`src/rtl/utf8_stream_encoder.sv`:
```
// Streaming UTF-8 encoder: takes one Unicode scalar per handshake and emits its
// byte sequence as OUT_BYTES-wide beats. Invalid scalars are replaced with U+FFFD or dropped.
module utf8_stream_encoder #(
   parameter int OUT_BYTES = 1,
   parameter int REPLACE   = 1,
   parameter int CNT_W     = 16
) (
   input  logic                   clock,
   input  logic                   reset,
   input  logic                   in_valid,
   output logic                   in_ready,
   input  logic [20:0]            in_codepoint,
   output logic                   out_valid,
   input  logic                   out_ready,
   output logic [8*OUT_BYTES-1:0] out_data,
   output logic [2:0]             out_count,
   output logic                   out_last,
   output logic                   err,
   output logic [CNT_W-1:0]       char_count,
   output logic [CNT_W-1:0]       err_count
);

   typedef enum logic {IDLE, EMIT} state_t;

   typedef struct packed {
      logic [8*OUT_BYTES-1:0] data;
      logic [2:0]             cnt;
      logic                   last;
   } beat_t;

   state_t          state;
   logic [3:0][7:0] seq_buf;
   logic [2:0]      len;
   logic [2:0]      ptr;

   logic [3:0][7:0] enc_seq;
   logic [2:0]      enc_len;
   logic            enc_bad;
   logic            accept;
   logic            consume;
   beat_t           load_beat;
   beat_t           adv_beat;

   // Slice bytes p..min(p+OUT_BYTES,n)-1 of a sequence into lane order, lane 0 first.
   function automatic beat_t beat_of(input logic [3:0][7:0] seq, input logic [2:0] n,
                                     input logic [2:0] p);
      beat_t      b;
      logic [2:0] rem;
      logic [2:0] idx;
      b   = '0;
      rem = n - p;
      b.cnt = (rem > 3'(OUT_BYTES)) ? 3'(OUT_BYTES) : rem;
      for (int i = 0; i < OUT_BYTES; i++) begin
         idx = p + 3'(i);
         if (3'(i) < b.cnt) b.data[8*i +: 8] = seq[idx[1:0]];
      end
      b.last = ((p + b.cnt) == n);
      return b;
   endfunction

   always_comb begin
      enc_seq = '0;
      enc_len = 3'd0;
      enc_bad = 1'b0;
      if (in_codepoint > 21'h10FFFF ||
          (in_codepoint >= 21'h00D800 && in_codepoint <= 21'h00DFFF)) begin
         enc_bad = 1'b1;
         if (REPLACE != 0) begin
            enc_seq = {8'h00, 8'hBD, 8'hBF, 8'hEF};
            enc_len = 3'd3;
         end
      end else if (in_codepoint < 21'h80) begin
         enc_seq[0] = in_codepoint[7:0];
         enc_len    = 3'd1;
      end else if (in_codepoint < 21'h800) begin
         enc_seq[0] = {3'b110, in_codepoint[10:6]};
         enc_seq[1] = {2'b10, in_codepoint[5:0]};
         enc_len    = 3'd2;
      end else if (in_codepoint < 21'h10000) begin
         enc_seq[0] = {4'b1110, in_codepoint[15:12]};
         enc_seq[1] = {2'b10, in_codepoint[11:6]};
         enc_seq[2] = {2'b10, in_codepoint[5:0]};
         enc_len    = 3'd3;
      end else begin
         enc_seq[0] = {5'b11110, in_codepoint[20:18]};
         enc_seq[1] = {2'b10, in_codepoint[17:12]};
         enc_seq[2] = {2'b10, in_codepoint[11:6]};
         enc_seq[3] = {2'b10, in_codepoint[5:0]};
         enc_len    = 3'd4;
      end
   end

   assign out_valid = (state == EMIT);
   assign consume   = out_valid & out_ready;
   // A new character may enter in the same cycle the last beat of the previous one leaves.
   assign in_ready  = ~reset & ((state == IDLE) | (consume & out_last));
   assign accept    = in_valid & in_ready;
   assign load_beat = beat_of(enc_seq, enc_len, 3'd0);
   assign adv_beat  = beat_of(seq_buf, len, ptr + out_count);

   always_ff @(posedge clock) begin
      if (reset) begin
         state      <= IDLE;
         seq_buf    <= '0;
         len        <= 3'd0;
         ptr        <= 3'd0;
         out_data   <= '0;
         out_count  <= 3'd0;
         out_last   <= 1'b0;
         err        <= 1'b0;
         char_count <= '0;
         err_count  <= '0;
      end else begin
         err <= accept & enc_bad;
         if (accept && char_count != {CNT_W{1'b1}}) char_count <= char_count + 1'b1;
         if (accept && enc_bad && err_count != {CNT_W{1'b1}}) err_count <= err_count + 1'b1;

         if (accept && enc_len != 3'd0) begin
            state     <= EMIT;
            seq_buf   <= enc_seq;
            len       <= enc_len;
            ptr       <= 3'd0;
            out_data  <= load_beat.data;
            out_count <= load_beat.cnt;
            out_last  <= load_beat.last;
         end else if (consume) begin
            if (out_last) begin
               state     <= IDLE;
               len       <= 3'd0;
               ptr       <= 3'd0;
               out_data  <= '0;
               out_count <= 3'd0;
               out_last  <= 1'b0;
            end else begin
               ptr       <= ptr + out_count;
               out_data  <= adv_beat.data;
               out_count <= adv_beat.cnt;
               out_last  <= adv_beat.last;
            end
         end
      end
   end

endmodule
```
`config.mk`:
```
export PLATFORM = ihp-sg13g2
export DESIGN_NAME = utf8_stream_encoder
export DESIGN_NICKNAME = d
export VERILOG_FILES = /design/src/rtl/utf8_stream_encoder.sv
export SDC_FILE = /design/constraint.sdc
export NUM_CORES = 1
export LEC_CHECK = 0
export BUFFER_PORTS_ARGS = -buffer_cell sg13g2_buf_2
export CORE_ASPECT_RATIO = 1.25
export CORE_UTILIZATION = 35
export CTS_BUF_LIST = sg13g2_buf_4 sg13g2_buf_8 sg13g2_buf_16
export CTS_CLUSTER_SIZE = 8
export DETAILED_ROUTE_END_ITERATION = 8
export PLACE_DENSITY = 0.67
export SYNTH_ARGS = -nofsm -noshare
export SYNTH_HDL_FRONTEND = slang
export SYNTH_SLANG_ARGS = --single-unit
```
`constraint.sdc`:
```
create_clock -name clock -period 1.37 [get_ports clock]
set_input_delay 0.137 -clock clock [delete_from_list [all_inputs] [get_ports clock]]
set_output_delay 0.137 -clock clock [all_outputs]
set_load 0.005 [all_outputs]
```
# Word level (Yosys, flattened, before mapping)
# Index checks and enable logic that the tools add are counted.
dict set report totals {
  out_inout_bits 47
  in_bits 25
  mem_bits_ro 0
  ff_bits 84
  ramBits 0
  latch_bits 0
  word_cells 86
  n_memories 0
}
dict set report op_classes {
  n_reduce_logical 11
  n_eq_ne 4
  bitwise_logic 8
  div_mod_pow 0
  n_addsub 5
  muxes 34
  order_cmp 11
  multipliers 0
  n_shift 0
}
# cell n
set ops {}
lappend ops {{$mux 8} 8}
lappend ops {{$mux 3} 13}
lappend ops {{$add 16x1->16 const B} 2}
lappend ops {{$mux 16} 2}
lappend ops {{$mux 32} 1}
lappend ops {{$ne 16x16->1 const B} 2}
lappend ops {{$mux 24} 1}
lappend ops {{$mux 22} 1}
lappend ops {{$ge 21x16->1 const B} 1}
lappend ops {{$gt 21x21->1 const B} 1}
lappend ops {{$le 21x16->1 const B} 1}
lappend ops {{$lt 21x12->1 const B} 1}
lappend ops {{$lt 21x17->1 const B} 1}
lappend ops {{$lt 21x8->1 const B} 1}
lappend ops {{$bmux 8 s2} 1}
lappend ops {{$mux 1} 7}
lappend ops {{$add 3x3->3} 2}
lappend ops {{$eq 3x3->1} 2}
lappend ops {{$gt 3x1->1 const B} 2}
lappend ops {{$lt 1x3->1 const A} 2}
lappend ops {{$and 1x1->1} 5}
lappend ops {{$logic_and 1x1->1} 5}
lappend ops {{$reduce_bool 2->1} 2}
lappend ops {{$lt 2x3->1 const B} 1}
lappend ops {{7 further kinds} 8}

# Logic depth before layout (Yosys ltp)
dict set report logic_depth {
  ltp_word 10
  mapped_depth 9
  depth_no_buf 8
}

# Worst setup path before layout
# Ideal clock, no wire load.
dict set report synth_timing {
  path_kind {input port to flip-flop}
  from {input in_codepoint[12]}
  to {register err_count[3]}
  stages 8
  n_path_buf 2
  setup_slack_ns 0.078
  t_arrival_ns 1.172
  setup_time_ns 0.120
  t_required_ns 1.250
  path_cell_list {buf_1 and2_1 nand4_1 a221oi_1 buf_4 nand4_1 xor2_1 nor2_2}
}
dict set report synth_via {
  elab_chain_cells 6
  word_cells_on_any_way 8
  classes_between {order compare: 3; mux: 1; reduce/logical: 4}
}
# element line
set synth_rtl {}
lappend synth_rtl {{from (decl)} 12} ;# input logic [20:0] in_codepoint,
lappend synth_rtl {{$ge 21x16->1 or $le 21x16->1 (tied branches)} 66} ;# (in_codepoint >= 21'h00D800 && in_codepoint <= 21'h00DFFF)) begin
lappend synth_rtl {{$logic_and 1x1->1} 66}
lappend synth_rtl {{$logic_or 1x1->1 *} 65} ;# if (in_codepoint > 21'h10FFFF ||
lappend synth_rtl {{$mux 1 *} 65}
lappend synth_rtl {{$logic_and 1x1->1 * (2 in a row)} 116} ;# if (accept && enc_bad && err_count != {CNT_W{1'b1}}) err_count <= err_count + 1'b1;
lappend synth_rtl {{to (signal assigned)} 116}
lappend synth_rtl {{to (decl)} 20} ;# output logic [CNT_W-1:0] err_count
# Mark *: on every way between the ends. The rest lies on a longest branch, timed or not.
# A chain may end at the register's enable or synchronous reset.

# Worst setup path after layout
dict set report layout_timing {
  from {register ptr[2]}
  to {register out_data[0]}
}
dict set report layout_via {
  elab_chain_cells 9
}
# element line
set layout_rtl {}
lappend layout_rtl {{from (decl)} 34} ;# logic [2:0] ptr;
lappend layout_rtl {{from (signal assigned)} 135} ;# ptr <= ptr + out_count;
lappend layout_rtl {{$add 3x3->3 *} 99} ;# assign adv_beat = beat_of(seq_buf, len, ptr + out_count);
lappend layout_rtl {{$sub 3x3->3 *} 51} ;# rem = n - p;
lappend layout_rtl {{$gt 3x1->1} 52} ;# b.cnt = (rem > 3'(OUT_BYTES)) ? 3'(OUT_BYTES) : rem;
lappend layout_rtl {{$mux 3 *} 52}
lappend layout_rtl {{$lt 1x3->1 *} 55} ;# if (3'(i) < b.cnt) b.data[8*i +: 8] = seq[idx[1:0]];
lappend layout_rtl {{$mux 8 *} 55}
lappend layout_rtl {{$mux 8 *} 127} ;# if (out_last) begin
lappend layout_rtl {{$mux 8 *} 126} ;# end else if (consume) begin
lappend layout_rtl {{$mux 8 *} 118} ;# if (accept && enc_len != 3'd0) begin
lappend layout_rtl {{to (signal assigned)} 123} ;# out_data <= load_beat.data;
lappend layout_rtl {{to (signal assigned)} 136} ;# out_data <= adv_beat.data;
lappend layout_rtl {{to (decl)} 15} ;# output logic [8*OUT_BYTES-1:0] out_data,
# Mark *: on every way between the ends. The rest lies on a longest branch, timed or not. The select of a mux whose other input is x is not followed.

==> impl_metrics.json <==
{
  "vias": 3923,
  "slew_headroom_pct": 88.10,
  "p_leak_nw": 765.7,
  "die_area_sq_um": 33780,
  "cp-startpoint": "ptr[2]$_SDFFE_PP0P_",
  "synth_seq_area_share_pct": 49.43,
  "grt_start_max_net_pins": 17,
  "tightest_slew_ns": 0.2983,
  "core_sq_um": 21530,
  "timing.final.max_slew_violations": 0,
  "final-seq-area_sq_um": 3830,
  "postSynthCellCount": 458,
  "overflow": 0,
  "hpwl_mm": 13.63,
  "io_buffers": 69,
  "p_sw_share_pct": 16.23,
  "drv_fanout": 1,
  "cts_num_sinks": 78,
  "critPathRequiredTime_ns": 1.51,
  "combinationalPowerShare_pct": 6.8,
  "clk_pin_slew_worst_paths_ns": 0.03,
  "worstSetupPathType": "reg2reg",
  "antenna_found_initial": 0,
  "r2r_cells": 7,
  "dp.cells": 646,
  "final_nets": 697,
  "drt_iter0_drc": 258,
  "crit-reg2reg-capture": "out_data[0]$_SDFFE_PP0P_",
  "min_path_type": "in2reg",
  "power.internal_w": 0.005135,
  "critical_path.startpoint_type": "flop",
  "fin_crit_ns": 1.340,
  "p_per_area_nw_per_um2": 602.4,
  "n_antenna_cell": 0,
  "netlist-cell-type-count": 35,
  "fmax_ghz": 0.7464,
  "switching_power_w": 0.0009951,
  "crit_arrival_ns": 1.48,
  "cp-end-kind": "flop",
  "clockBufferDepth": 2,
  "drive_above_1_share_pct": 19.35,
  "synth.ff_latch_count": 78,
  "grt_pass1_wl_mm": 26.26,
  "critical_path.max_fanout": 4,
  "cts_root_buf": "buf_8",
  "syn_area_sq_um": 7731,
  "grt_pass1_vias": 3885,
  "cp-endpoint": "out_data[0]$_SDFFE_PP0P_",
  "failed_checks": "max-fanout violations",
  "die_y_um": 201.2,
  "layoutNonFillerInstCount": 672,
  "syn_area_per_cell_sq_um": 16.88,
  "n_fill_cell": 1272,
  "routed_wl_mm": 16.95,
  "regToRegSetupSlack_ns": 0.03,
  "cts_made_buffers": 17,
  "hold_viol_final": 0,
  "seq_power_share_pct": 52.9,
  "cts-htree-levels": 4,
  "io_pins": 72,
  "ir_drop_v": 0.005359,
  "avgViaCountPerCell": 5.838,
  "avgRoutedWirePerCell_um": 25.23,
  "multi_input_area_sq_um": 3509,
  "cts_tree": "done",
  "cap_violations": 0,
  "finalPower_w": 0.006131,
  "fin_crit_sh_pct": 97.80,
  "setup_violations": 0,
  "synthToLayoutAreaGrowth_pct": 31.64,
  "die-width_um": 167.9,
  "fin_skew_ns": 0.006607,
  "dr.pass1.iters": 4,
  "rsz0062_at_grt": "true",
  "antenna_left": 0,
  "post-route-drc-count": 0,
  "start_util_pct": 35.90,
  "gp_congestion": 0.4969,
  "grt.total_usage_pct": 6.940,
  "outcome": "finished with violations",
  "fp-row-count": 43,
  "pwr-share-clk_pct": 40.3,
  "n_tap_cell": 0,
  "regToRegStartpoint": "ptr[2]$_SDFFE_PP0P_",
  "final_common_cell": "buf_2",
  "clock_latency_ns": 0.30,
  "most-common-layout-cells": "buf_2 (80), tiehi (78), dfrbpq_1 (73)",
  "ys_warn_count": 1
}
==> synthesized netlist by cell type <==
| cell | instances | area (sq um) |
|---|---|---|
| a21o_1 | 8 | 101.6 |
| a21oi_1 | 35 | 317.5 |
| a21oi_2 | 1 | 14.52 |
| a221oi_1 | 19 | 275.8 |
| a22oi_1 | 21 | 227.8 |
| and2_1 | 7 | 63.50 |
| and3_1 | 5 | 63.50 |
| and4_1 | 7 | 101.6 |
| buf_1 | 23 | 166.9 |
| buf_2 | 7 | 63.50 |
| buf_4 | 2 | 29.03 |
| dfrbpq_1 | 78 | 3821 |
| inv_1 | 27 | 147.0 |
| inv_4 | 1 | 10.89 |
| mux2_1 | 4 | 72.58 |
| mux4_1 | 6 | 228.6 |
| nand2_1 | 24 | 174.2 |
| nand2_2 | 3 | 32.66 |
| nand2b_1 | 12 | 108.9 |
| nand3_1 | 22 | 199.6 |
| nand3b_1 | 3 | 38.10 |
| nand4_1 | 9 | 97.98 |
| nor2_1 | 49 | 355.6 |
| nor2_2 | 4 | 43.55 |
| nor2b_1 | 12 | 108.9 |
| nor3_1 | 9 | 81.65 |
| nor4_1 | 6 | 65.32 |
| nor4_2 | 4 | 87.09 |
| o21ai_1 | 15 | 136.1 |
| or4_1 | 2 | 29.03 |
| or4_2 | 1 | 16.33 |
| tiehi | 1 | 7.258 |
| tielo | 1 | 7.258 |
| xnor2_1 | 4 | 58.06 |
| xor2_1 | 26 | 377.4 |
==> power groups by stage <==
stage               Sequential, W  Combinational [W]  Clock, W
finish                    0.00324           0.000419   0.00247
global route              0.00325           0.000466   0.00260
CTS                       0.00324           0.000410   0.00252
detailed placement        0.00327           0.000407         0
global placement          0.00326           0.000402         0
floorplan                 0.00325           0.000238         0
==> registers in the layout, indices dropped and copies added, names as in the netlist <==
name and cells:
err_count 16, out_last 1, len 3, out_valid 1, out_count 1, seq_buf 28
char_count 16, out_data 8, ptr 3, err 1
==> per-layer routing <==
metal	vias up	part of all wire, %	wire length [um]	global-route usage [%]
Metal5	-	0	0	0
Metal4	0	3.9	654	0.09663
Metal3	132	36	6100	8.868
Metal2	1747	60	10200	20.33
Metal1	2044	-	-	-
==> metrics by stage <==
stage                     setup slack (ns)  hold slack [ns]  setup TNS, ns  util [%]  cell area, sq um
after floorplan                    0.07792           0.2315              0         -              8297
after global placement            -0.05015           0.2802        -0.1045     43.13              9288
after detailed placement          -0.04092           0.2887        -0.1403     43.13              9288
after CTS                        -0.009959          0.01841      -0.009959     46.72             10060
after global routing              -0.05942          0.04762        -0.1107     47.26             10180
final                              0.03015          0.06121              0     47.26             10180
==> cells by family (layout without fill, tap and decap cells) <==
| group | count (synthesis) | in the layout | synth area share, % |
|---|---|---|---|
| AND/OR/NAND/NOR | 179 | 179 | 21.57 |
| other | 2 | 80 | 0.1878 |
| flip-flops | 78 | 78 | 49.43 |
| AO/OA/AOI/OAI | 99 | 99 | 13.88 |
| XOR/XNOR | 30 | 30 | 5.633 |
| buffers and inverters | 60 | 196 | 5.398 |
| multiplexers | 10 | 10 | 3.896 |
==> cell type report <==
type	instances	share of cell area [%]
clock buffer	17	7.363
clock inverter	2	0.1070
sequential	78	37.64
inverter	28	1.551
timing repair buffer	149	13.16
multi-input combinational	318	34.48
tie	80	5.705
==> worst max-delay path: stages, from the launching register on <==
cell,delay (ns)
dfrbpq_2,0.19
xor2_1,0.13
mux2_1,0.20
a221oi_1,0.19
and2_2,0.17
buf_8,0.08
a21oi_2,0.04
a221oi_1,0.17
==> worst min path at each step <==
| stage | startpoint | end | slack, ns | cells past startpoint |
|---|---|---|---|---|
| after floorplan | in_valid | out_valid$_SDFFE_PP0P_ | 0.23 | 2 |
| final | in_codepoint[1] | seq_buf[25]$_SDFFE_PP0P_ | 0.06 | 3 |
| after detailed placement | seq_buf[17]$_SDFFE_PP0P_ | seq_buf[17]$_SDFFE_PP0P_ | 0.29 | 2 |
| after global routing | in_codepoint[1] | seq_buf[25]$_SDFFE_PP0P_ | 0.05 | 3 |
| after global placement | seq_buf[0]$_SDFFE_PP0P_ | seq_buf[0]$_SDFFE_PP0P_ | 0.28 | 2 |
| after CTS | in_valid | out_valid$_SDFFE_PP0P_ | 0.02 | 3 |
==> what timing repair did <==
action | CTS | global route
hold endpoints to repair | 0 | 1
setup endpoints to repair | 4 | 20
hold buffers | 0 | 1
pin swaps | 1 | 13
gates resized for setup | 2 | 12
setup buffers | 0 | 6
Note: power is estimated with default switching activity, not from simulation.
